<file path="src/rtl/fdiv_issue_ctrl.sv">
// FDIV.S issue/writeback controller in front of DivFPU_FSM: resolves IEEE
// special operands locally, launches the divider otherwise, and returns the result.
module fdiv_issue_ctrl #(
   parameter int TAG_W   = 5,
   parameter int TIMEOUT = 64
) (
   input  logic             clk,
   input  logic             rst,
   input  logic             req_valid,
   output logic             req_ready,
   input  logic [31:0]      req_a,
   input  logic [31:0]      req_b,
   input  logic [TAG_W-1:0] req_rd,
   output logic             div_start,
   output logic [31:0]      div_N1,
   output logic [31:0]      div_N2,
   input  logic [31:0]      div_result,
   input  logic             div_done,
   input  logic             div_busy,
   output logic             wb_valid,
   input  logic             wb_ready,
   output logic [31:0]      wb_data,
   output logic [TAG_W-1:0] wb_rd,
   output logic [4:0]       wb_fflags,
   output logic             busy
);

   localparam logic [31:0] QNAN    = 32'h7FC0_0000;
   localparam logic [4:0]  FLAG_NV = 5'b10000;
   localparam logic [4:0]  FLAG_DZ = 5'b01000;
   localparam logic [7:0]  CNT_MAX = 8'(TIMEOUT - 1);

   typedef enum logic [1:0] {S_IDLE, S_LAUNCH, S_WAIT, S_RESP} state_t;

   state_t           state_q;
   logic [31:0]      n1_q, n2_q, data_q;
   logic [TAG_W-1:0] rd_q;
   logic [4:0]       flags_q;
   logic [7:0]       cnt_q;
   logic             wb_valid_q;

   // Denormals (exp==0) are treated as signed zeros.
   function automatic logic is_zero(input logic [31:0] x);
      return x[30:23] == 8'h00;
   endfunction

   function automatic logic is_inf(input logic [31:0] x);
      return (x[30:23] == 8'hFF) && (x[22:0] == 23'h0);
   endfunction

   function automatic logic is_nan(input logic [31:0] x);
      return (x[30:23] == 8'hFF) && (x[22:0] != 23'h0);
   endfunction

   function automatic logic is_snan(input logic [31:0] x);
      return is_nan(x) && !x[22];
   endfunction

   logic        sign;
   logic        spec_hit;
   logic [31:0] spec_data;
   logic [4:0]  spec_flags;

   always_comb begin
      sign       = req_a[31] ^ req_b[31];
      spec_hit   = 1'b1;
      spec_data  = QNAN;
      spec_flags = 5'b0;
      if (is_nan(req_a) || is_nan(req_b)) begin
         spec_flags = (is_snan(req_a) || is_snan(req_b)) ? FLAG_NV : 5'b0;
      end else if ((is_zero(req_a) && is_zero(req_b)) || (is_inf(req_a) && is_inf(req_b))) begin
         spec_flags = FLAG_NV;
      end else if (is_zero(req_b)) begin
         spec_data  = {sign, 8'hFF, 23'h0};
         spec_flags = FLAG_DZ;
      end else if (is_inf(req_a)) begin
         spec_data  = {sign, 8'hFF, 23'h0};
      end else if (is_zero(req_a) || is_inf(req_b)) begin
         spec_data  = {sign, 31'h0};
      end else begin
         spec_hit   = 1'b0;
      end
   end

   always_ff @(posedge clk) begin
      if (rst) begin
         state_q    <= S_IDLE;
         n1_q       <= 32'h0;
         n2_q       <= 32'h0;
         data_q     <= 32'h0;
         rd_q       <= '0;
         flags_q    <= 5'b0;
         cnt_q      <= 8'h0;
         wb_valid_q <= 1'b0;
      end else begin
         case (state_q)
            S_IDLE: begin
               if (req_valid) begin
                  rd_q  <= req_rd;
                  cnt_q <= 8'h0;
                  if (spec_hit) begin
                     data_q     <= spec_data;
                     flags_q    <= spec_flags;
                     wb_valid_q <= 1'b1;
                     state_q    <= S_RESP;
                  end else begin
                     n1_q    <= req_a;
                     n2_q    <= req_b;
                     state_q <= S_LAUNCH;
                  end
               end
            end
            S_LAUNCH: begin
               if (!div_busy) state_q <= S_WAIT;
            end
            S_WAIT: begin
               // Completion wins over the watchdog if both land on the same cycle.
               if (div_done) begin
                  data_q     <= div_result;
                  flags_q    <= 5'b0;
                  wb_valid_q <= 1'b1;
                  state_q    <= S_RESP;
               end else if (cnt_q == CNT_MAX) begin
                  data_q     <= QNAN;
                  flags_q    <= FLAG_NV;
                  wb_valid_q <= 1'b1;
                  state_q    <= S_RESP;
               end else begin
                  cnt_q <= cnt_q + 8'h1;
               end
            end
            S_RESP: begin
               if (wb_ready) begin
                  wb_valid_q <= 1'b0;
                  cnt_q      <= 8'h0;
                  state_q    <= S_IDLE;
               end
            end
            default: state_q <= S_IDLE;
         endcase
      end
   end

   // The launch pulse must follow div_busy within the LAUNCH cycle itself.
   assign div_start = (state_q == S_LAUNCH) && !div_busy;
   assign req_ready = (state_q == S_IDLE);
   assign busy      = (state_q != S_IDLE);
   assign div_N1    = n1_q;
   assign div_N2    = n2_q;
   assign wb_valid  = wb_valid_q;
   assign wb_data   = data_q;
   assign wb_rd     = rd_q;
   assign wb_fflags = flags_q;

endmodule

</file>
<file path="config.mk">
export PLATFORM = asap7
export DESIGN_NAME = fdiv_issue_ctrl
export DESIGN_NICKNAME = d
export VERILOG_FILES = /design/src/rtl/fdiv_issue_ctrl.sv
export SDC_FILE = /design/constraint.sdc
export NUM_CORES = 1
export LEC_CHECK = 0
export BUFFER_PORTS_ARGS = -buffer_cell BUFx2_ASAP7_75t_R
export CAP_MARGIN = 5
export CORE_MARGIN = 3
export CORE_UTILIZATION = 45
export CORNER = TC
export DETAILED_ROUTE_END_ITERATION = 16
export PLACE_DENSITY = 0.84
export SYNTH_ARGS = -nofsm -noshare
export SYNTH_HDL_FRONTEND = slang
export SYNTH_SLANG_ARGS = --single-unit
</file>
<file path="constraint.sdc">
# times in ps, capacitances in fF
create_clock -name clk -period 621 [get_ports clk]
set_clock_uncertainty 15 [all_clocks]
set_input_delay 62.1 -clock clk [delete_from_list [all_inputs] [get_ports clk]]
set_output_delay 62.1 -clock clk [all_outputs]
set_load 5 [all_outputs]
</file>
* Yosys cells after proc, flatten, opt, wreduce, memory -nomap -nowiden
Index checks and enable logic that the tools add are counted. Widths: inputs -> output; s select.
Storage, ports and cells: memory bits (writable) 0, ROM bits 0, logic and storage cells 98, output and inout bits 110, memories 0, latch bits 0, flip-flop bits (word level) 117
Operators by class: muxes and demuxes 42, bitwise gates (word level) 2, $lt $le $gt $ge 0, divide/modulo/power cells 0, equal/unequal tests 13, $add $sub $neg 1, $mul 0, reductions and logical operators 32, shift operators 0
Operator list (count):
- $mux 32 | 9
- $pmux 32 s2 | 1
- $logic_not 23->1 | 2
- $reduce_bool 23->1 | 2
- $mux 5 | 7
- $mux 8 | 4
- $pmux 8 s3 | 1
- $eq 8x8->1 const B | 2
- $logic_not 8->1 | 2
- $mux 2 | 6
- $mux 1 | 10
- $ne 2x2->1 const B | 5
- $pmux 5 s2 | 1
- $reduce_and 5->1 | 2
- $logic_and 1x1->1 | 9
- $add 8x1->8 const B | 1
- $eq 8x6->1 const B | 1
- $pmux 2 s4 | 1
- $reduce_and 4->1 | 2
- $eq 2x2->1 const B | 2
- $logic_or 1x1->1 | 4
- $mux 4 | 1
- $reduce_bool 2->1 | 2
- $logic_not 1->1 | 3
- other kinds (10) | 10

* Longest topological paths before layout
Gate-level depths: netlist of run 1.
depth in word-level cells 11, gate-level depth with buffers 9

* Least setup slack after synthesis of run 1
OpenSTA, ideal clock, no wires.
path type input-to-reg, start point in req_a[30], end point reg flags_q[4] (netlist: wb_fflags[4]), setup slack 290.6 ps, arrival 294.7 ps, buffers on the path 1, setup time 20.7 ps, cell stages on the path 7, cell sequence OR4x1 -> OR5x1 -> AND4x2 -> AO211x2 -> BUFx6f -> OR3x1 -> OAI21x1
Between the ends: cells in the longest elaborated chain, start to end 9
Ends and longest elaborated chain:
- start, declared | line 11 | input logic [31:0] req_a,
- $logic_not 8->1 / $eq 8x8->1 (equally long branches) | line 44, 48, 52
- $logic_or 1x1->1 (tied with other cells) | line 78 | end else if (is_zero(req_a) || is_inf(req_b)) begin
- $mux 1 (tied with other cells) | line 78
- $mux 1 (tied with other cells) | line 76 | end else if (is_inf(req_a)) begin
- $mux 1 (tied with other cells) | line 73 | end else if (is_zero(req_b)) begin
- $mux 1 / $mux 5 (equally long branches) | line 71, 69
- $mux 1 / $mux 5 (equally long branches) | line 69, 101
- $ne 2x1->1 (no source line) / $mux 5 (equally long branches)
- $reduce_and 4->1 (no source line) / $pmux 5 s2 (equally long branches)
- end signal, assigned | line 103 | flags_q <= spec_flags;
- end, declared | line 38 | logic [4:0] flags_q;
Several ways; a longest one is shown, not always the timed one. The select of a mux whose other input is x is not followed. A chain may end at the register's enable or synchronous reset.

* Worst setup path in the final report of run 1
start point reg state_q[1], end point reg n2_q[2] (netlist: div_N2[2])
Between the ends: cells in the longest elaborated chain, start to end 2
Ends and longest elaborated chain:
- start, declared | line 35 | state_t state_q;
- start signal, assigned | line 87 | state_q <= S_IDLE;
- start signal, assigned | line 105 | state_q <= S_RESP;
- start signal, assigned | line 109 | state_q <= S_LAUNCH;
- $logic_not 2->1 | line 96 | case (state_q)
- $reduce_and 3->1 (no source line)
- end signal, assigned | line 108 | n2_q <= req_b;
- end, declared | line 36 | logic [31:0] n1_q, n2_q, data_q;
Every way passes these cells.

==> results_dict.tcl, run 1 <==
set metrics [dict create \
    ys_seq_area_share_pct 43.0 \
    fin_area_um2 102 \
    multi_input_area_um2 34.3 \
    grt_max_degree 65 \
    utilization_pct 61.4 \
    final_cells 983 \
    final_cell_mix "BUFx2, INVx1, DFFHQNx1, AO21x1, OA211x2" \
    place_area_um2 91.7 \
    fin_crit_ps 389 \
    drt_iter0_markers 163 \
    synth_cells 620 \
    cts_buffers 17 \
    crit_path_start "state_q[1]" \
    crit_path_end "div_N2[2]" \
    h-tree-depth 4 \
    max_cap_viol_count 0 \
    reg2reg_setup_slack_ps 232 \
    hpwl_um 1740 \
    seq_area_um2 33.2 \
    die_x_um 19.1 \
    clock_sinks 114 \
    rows 47 \
    power.total_uw 762 \
    synthTopCellsByArea "DFFHQNx1, OA211x2, AO21x1, INVx1, AO32x1" \
    area.growth.synth_to_final_pct 31.9 \
    cts_buffer_depth 2 \
    drcViolationCount 0 \
    track_usage_pct 7.60 \
    cts_tree "built" \
    place_congestion 0.565 \
    drive_above_1_share_pct 51.9 \
    yosys_warnings 1 \
    irDropWorstVdd_mv 2.41 \
    synth_area_um2 77.2 \
    cp-end-kind "flop" \
    ant_nets 0 \
    hold_viol_final 0 \
    required_ps 673 \
    port-buffer-count 213 \
    drt-m2-wl_um 753 \
    outcome "complete, no violations" \
    grt_pass1_wl_um 3460 \
    cts-root-buf "BUFx4" \
    synth_top_area_share_pct 43.0 \
    finalMaxSlewViolations 0 \
    grt_pass1_vias 6368 \
    start_util_pct 46.6 \
    cp_max_fo 64 \
    worstMarginPinSlew_ps 188 \
    wl_um 2380 \
    start_kind "flop" \
    vias 6739 \
    finalSetupTns_ps 0 \
    clk_pin_slew_ps 13 \
    n_antenna_cell 0 \
    cts_resized 0 \
    top_layer "M5" \
    r2r-end "div_N2[2]" \
    pin_count 217 \
    syn_avg_cell_area_um2 0.125 \
    leakage_nw 93.6 \
    die-area_um2 365 \
    timing.rr.start "state_q[1]" \
    wl_per_cell_um 2.42 \
    via_per_inst 6.86 \
    ff2ff_path_depth 7 \
    grt_overflow 0 \
    clkLatencyLatePin_ps 82 \
    relSlewSlack_pct 41.3 \
    min_path_type "in2reg" \
    wl_m3_um 966 \
    max_freq_mhz 2570 \
    ys_types 34 \
    yosys.area.top_type "DFFHQNx1" \
    ys_seq_elements 114 \
    nets 984 \
    die_h_um 19.1 \
    critPathArrivalTime_ps 442 \
    placed_cells 883 \
    nFillCells 819 \
    wl_m4_um 387 \
    min_from "req_a[22]" \
    grt_setup_unrepaired "no" \
    critPathKind "reg2reg" \
    setup_violations 0 \
    drtPass1Iterations 4 \
    p_per_area_nw_per_um2 7480 \
    core_area_um2 166 \
    finalCritPeriodShare_pct 62.7 \
    final_common_cell "BUFx2" \
]
## state kept, by name, summed over array words and instances (netlist names)
signal,flops
wb_fflags,2
div_N1,32
wb_rd,5
div_N2,32
wb_data,32
state_q,2
wb_valid,1
cnt_q,8
## timing repair
action,4_1_cts,5_1_grt
endpoints found under the setup margin,0,0
hold buffers,68,1
endpoints found under the hold margin,69,1
setup buffers,0,0
## critical path, stage by stage (launching register included)
cell	delay, ps
DFFHQNx1	86
NAND2x1	41
INVx3	22
NAND2x1	33
INVx2	16
NAND2x1	12
BUFx3	60
OA211x2	54
## per-layer routing
layer / vias to the layer above / track usage (%)
M1: 2636 / -
M2: 3427 / 13.7
M5: 0 / 5.54
M7: - / 0
M4: 142 / 5.68
M3: 534 / 13.0
M6: 0 / 0
## worst min path at each step
stage | endpoint | slack, ps | cells past startpoint
2_1_floorplan | wb_fflags[4] | 46 | 2
4_1_cts | div_N1[22] | 0.3 | 2
6_report | div_N1[22] | 4 | 2
3_5_place_dp | wb_fflags[4] | 50 | 2
3_3_place_gp | wb_fflags[4] | 49 | 2
5_1_grt | div_N1[22] | 0.5 | 2
## cell type report
class / count / share of cell area, %
multi-input combinational: 332 / 33.7
tie: 3 / 0.129
timing repair buffer: 286 / 20.5
inverter: 123 / 5.34
sequential: 114 / 32.6
clock buffer: 30 / 4.92
tap: 94 / 2.69
clock inverter: 1 / 0.0716
## power breakdown
group | leakage (nW) | internal (mW) | switching (mW) | total (mW)
Clock | 7.19 | 0.158 | 0.0878 | 0.246
Combinational | 60.9 | 0.104 | 0.136 | 0.240
Sequential | 25.5 | 0.265 | 0.0107 | 0.276
Total | 93.6 | 0.527 | 0.235 | 0.762
## kinds of logic (layout without fill, tap and decap cells)
group,count (synthesis),in the layout,share of synthesized area [%]
flip-flops,114,114,43.0
buffers and inverters,173,440,12.5
AO/OA/AOI/OAI,219,219,30.3
AND/OR/NAND/NOR,109,109,13.3
XOR/XNOR,4,4,0.831
other,1,3,0.0566
## stage by stage
| stage | hold WS, ps | setup slack, ps |
|---|---|---|
| global placement | 48.9 | 222 |
| finish | 4.44 | 232 |
| floorplan | 46.3 | 291 |
| CTS | 0.289 | 235 |
| detailed placement | 49.5 | 220 |
| global route | 0.510 | 222 |
## synthesized netlist by cell type, drive strengths merged
library cell / instances
INV: 123
DFFHQN: 114
AO21: 82
OA211: 74
BUF: 50
AND2: 31
AO32: 24
OA21: 23
NAND2: 20
OR4: 15
OR3: 10
NOR2: 8
AND3: 7
AND4: 5
AOI21: 5
OR5: 5
OR2: 4
XOR2: 4
OAI21: 3
AO221: 2
AOI211: 2
NOR3: 2
OA31: 2
AND5: 1
AO211: 1
AO31: 1
NAND3: 1
TIELO: 1
No activity file was read; power rests on OpenSTA's default activity.
==> inputs of run 2 (changes only) <==
ABC_AREA = 1   (was default)
PLACE_DENSITY = 0.82   (was 0.84)
clock period = 375 ps   (was 621 ps; I/O delays follow)
==> results_dict.tcl, run 2 <==
set metrics [dict create \
    ant_nets 0 \
    crit_path_max_incr_delay_ps 78 \
    irDropWorstVdd_mv 5.08 \
    die_h_um 20.3 \
    wl_um 2930 \
    ys_types 27 \
    wl_per_cell_um 2.24 \
    outcome "complete, no violations" \
    yosys.area.top_type "DFFHQNx1" \
    pwr-share-clk_pct 32.2 \
    worstMarginPinSlew_ps 219 \
    area.growth.synth_to_final_pct 41.9 \
    crit_buf_inv 3 \
    synth.most_common_cell "OA21x2" \
    drt_iter0_markers 187 \
    grt_setup_unrepaired "no" \
    via_per_inst 6.50 \
    ys_seq_elements 114 \
    grt_pass1_vias 8001 \
    final_common_cell "BUFx2" \
    fin_crit_ps 355 \
    cts-root-buf "BUFx4" \
    ys_top_cells_by_count "OA21x2, INVx1, DFFHQNx1" \
    core_area_um2 200 \
    grt_overflow 0 \
    track_usage_pct 8.39 \
    synth_top_area_share_pct 36.1 \
    nets 1299 \
    drt-m2-wl_um 904 \
    place_area_um2 108 \
    clkLatencyLatePin_ps 82 \
    swShare_pct 36.0 \
    port-buffer-count 213 \
    cp_max_fo 27 \
    vias 8504 \
    required_ps 436 \
    comb_power_share_pct 38.7 \
    critPathKind "reg2reg" \
    start_kind "flop" \
    grt_max_degree 70 \
    cts_buffers 17 \
    p_switching_uw 587 \
    die-area_um2 412 \
    finalSetupTns_ps 0 \
    rows 52 \
    synth_cells 782 \
    nFillCells 886 \
    finalCritPeriodShare_pct 94.6 \
    max_freq_mhz 2820 \
    hold_viol_final 0 \
    grt_pass1_wl_um 4370 \
    cts_buffer_depth 2 \
    synth_ff_type "DFFHQNx1" \
    final_cell_mix "BUFx2, OA21x2, INVx1, DFFHQNx1, NAND2x1" \
    drcViolationCount 0 \
    p_per_area_nw_per_um2 12500 \
    ys_seq_area_share_pct 36.1 \
    start_util_pct 46.0 \
    cp-end-kind "flop" \
    cp_slowest_cell "DFFHQNx2" \
    n_antenna_cell 0 \
    min_path_type "in2reg" \
    crit_family "simple AND/OR/NAND/NOR gates" \
    leakage_nw 125 \
    max_cap_viol_count 0 \
    yosys_warnings 1 \
    drtPass1Iterations 4 \
    clk_pin_slew_ps 15 \
    place_congestion 0.536 \
    synth_area_um2 92.1 \
    fin_area_um2 131 \
    p_int_mw 1.04 \
    drive_above_1_share_pct 53.9 \
    hpwl_um 1990 \
    wl_m3_um 1400 \
    crit_path_cell_trace "INVx2 > NOR2x2 > NAND2x1 > OAI21x1 > AOI21x1 > NAND2x2 > BUFx10 > NAND2x1 > AOI21x1 > BUFx2" \
    finalMaxSlewViolations 0 \
    holdWs_ps 3.01 \
    die_x_um 20.3 \
    wl_m4_um 365 \
    pin_count 217 \
    synthTopCellsByArea "DFFHQNx1, OA21x2, NAND2x1, AND4x1, NOR2x1" \
    critPathArrivalTime_ps 416 \
    relSlewSlack_pct 31.5 \
    setup_violations 0 \
    cts_tree "built" \
    clock_sinks 114 \
    seq_power_share_pct 29.1 \
    synth_async_sr_flop_share_pct 0 \
    syn_avg_cell_area_um2 0.118 \
    h-tree-depth 4 \
]
[run 2: changes by cell type after synthesis, moves of 25 or more]
cell     change
AND4x1      +62
AO21x1      -78
AOI21x1     +25
NAND2x1     +57
NOR2x1      +62
OA211x2     -66
OA21x2     +110
OAI21x1     +36
[run 2: power groups by stage]
| stage | Sequential, mW | Clock, mW | Combinational (mW) |
|---|---|---|---|
| 2_1_floorplan | 0.480 | 0 | 0.482 |
| 3_3_place_gp | 0.485 | 0 | 0.582 |
| 3_5_place_dp | 0.486 | 0 | 0.585 |
| 4_1_cts | 0.475 | 0.528 | 0.627 |
| 5_1_grt | 0.477 | 0.539 | 0.657 |
| 6_report | 0.475 | 0.525 | 0.631 |
[run 2: final cells by class]
cell class | instances | area (µm²) | area share, %
Tap cell | 104 | 3.03 | 2.32
Inverter | 132 | 5.85 | 4.48
Clock inverter | 8 | 1.01 | 0.770
Clock buffer | 24 | 5.88 | 4.50
Multi-Input combinational cell | 474 | 48.0 | 36.7
Tie cell | 3 | 0.131 | 0.100
Sequential cell | 114 | 33.3 | 25.5
Timing Repair Buffer | 450 | 33.5 | 25.6
[run 2: kinds of logic after synthesis]
group,share of synthesized area [%]
simple gates,26.7
buf+inv,11.8
compound gates,25.2
xor+xnor,0.174
flops,36.1
other cells,0.0475
[run 2: worst reg2reg max path: stages, from the launching register on]
cell and delay (ps):
DFFHQNx2 78, INVx2 29, NOR2x2 26, NAND2x1 33
OAI21x1 22, AOI21x1 29, NAND2x2 15, BUFx10 30
NAND2x1 39, AOI21x1 11, BUFx2 24
[run 2: final timing paths]
path | from | endpoint | slack (ps) | cells past startpoint
max | state_q[0] | wb_data[12] | 20 | 10
min | req_b[27] | div_N2[27] | 3 | 4
max reg2reg | state_q[0] | wb_data[12] | 20 | 10
min reg2reg | wb_valid | wb_valid | 51 | 3
[run 2: routing by layer]
| layer | GRT usage (%) | vias up | part of all wire, % |
|---|---|---|---|
| M1 | - | 3368 | - |
| M2 | 15.6 | 4385 | 31 |
| M3 | 16.9 | 600 | 48 |
| M4 | 3.97 | 151 | 12 |
| M5 | 4.47 | 0 | 8.9 |
| M6 | 0 | 0 | 0 |
| M7 | 0 | - | 0 |
[run 2: timing repair]
item,in CTS,in global routing
hold buffers,215,3
setup buffers,0,1
resized for setup,0,2
endpoints found under the hold margin,103,3
endpoints found under the setup margin,0,2
[run 2: stage by stage]
stage	cells	utilization, %	setup WS [ps]	power [mW]
3_3_place_gp	1058	53.8	17.3	1.07
3_5_place_dp	1058	53.8	13.5	1.07
5_1_grt	1309	65.3	10.2	1.67
6_report	1309	65.3	20.2	1.63
4_1_cts	1305	65.1	13.2	1.63
2_1_floorplan	784	-	62.9	0.961
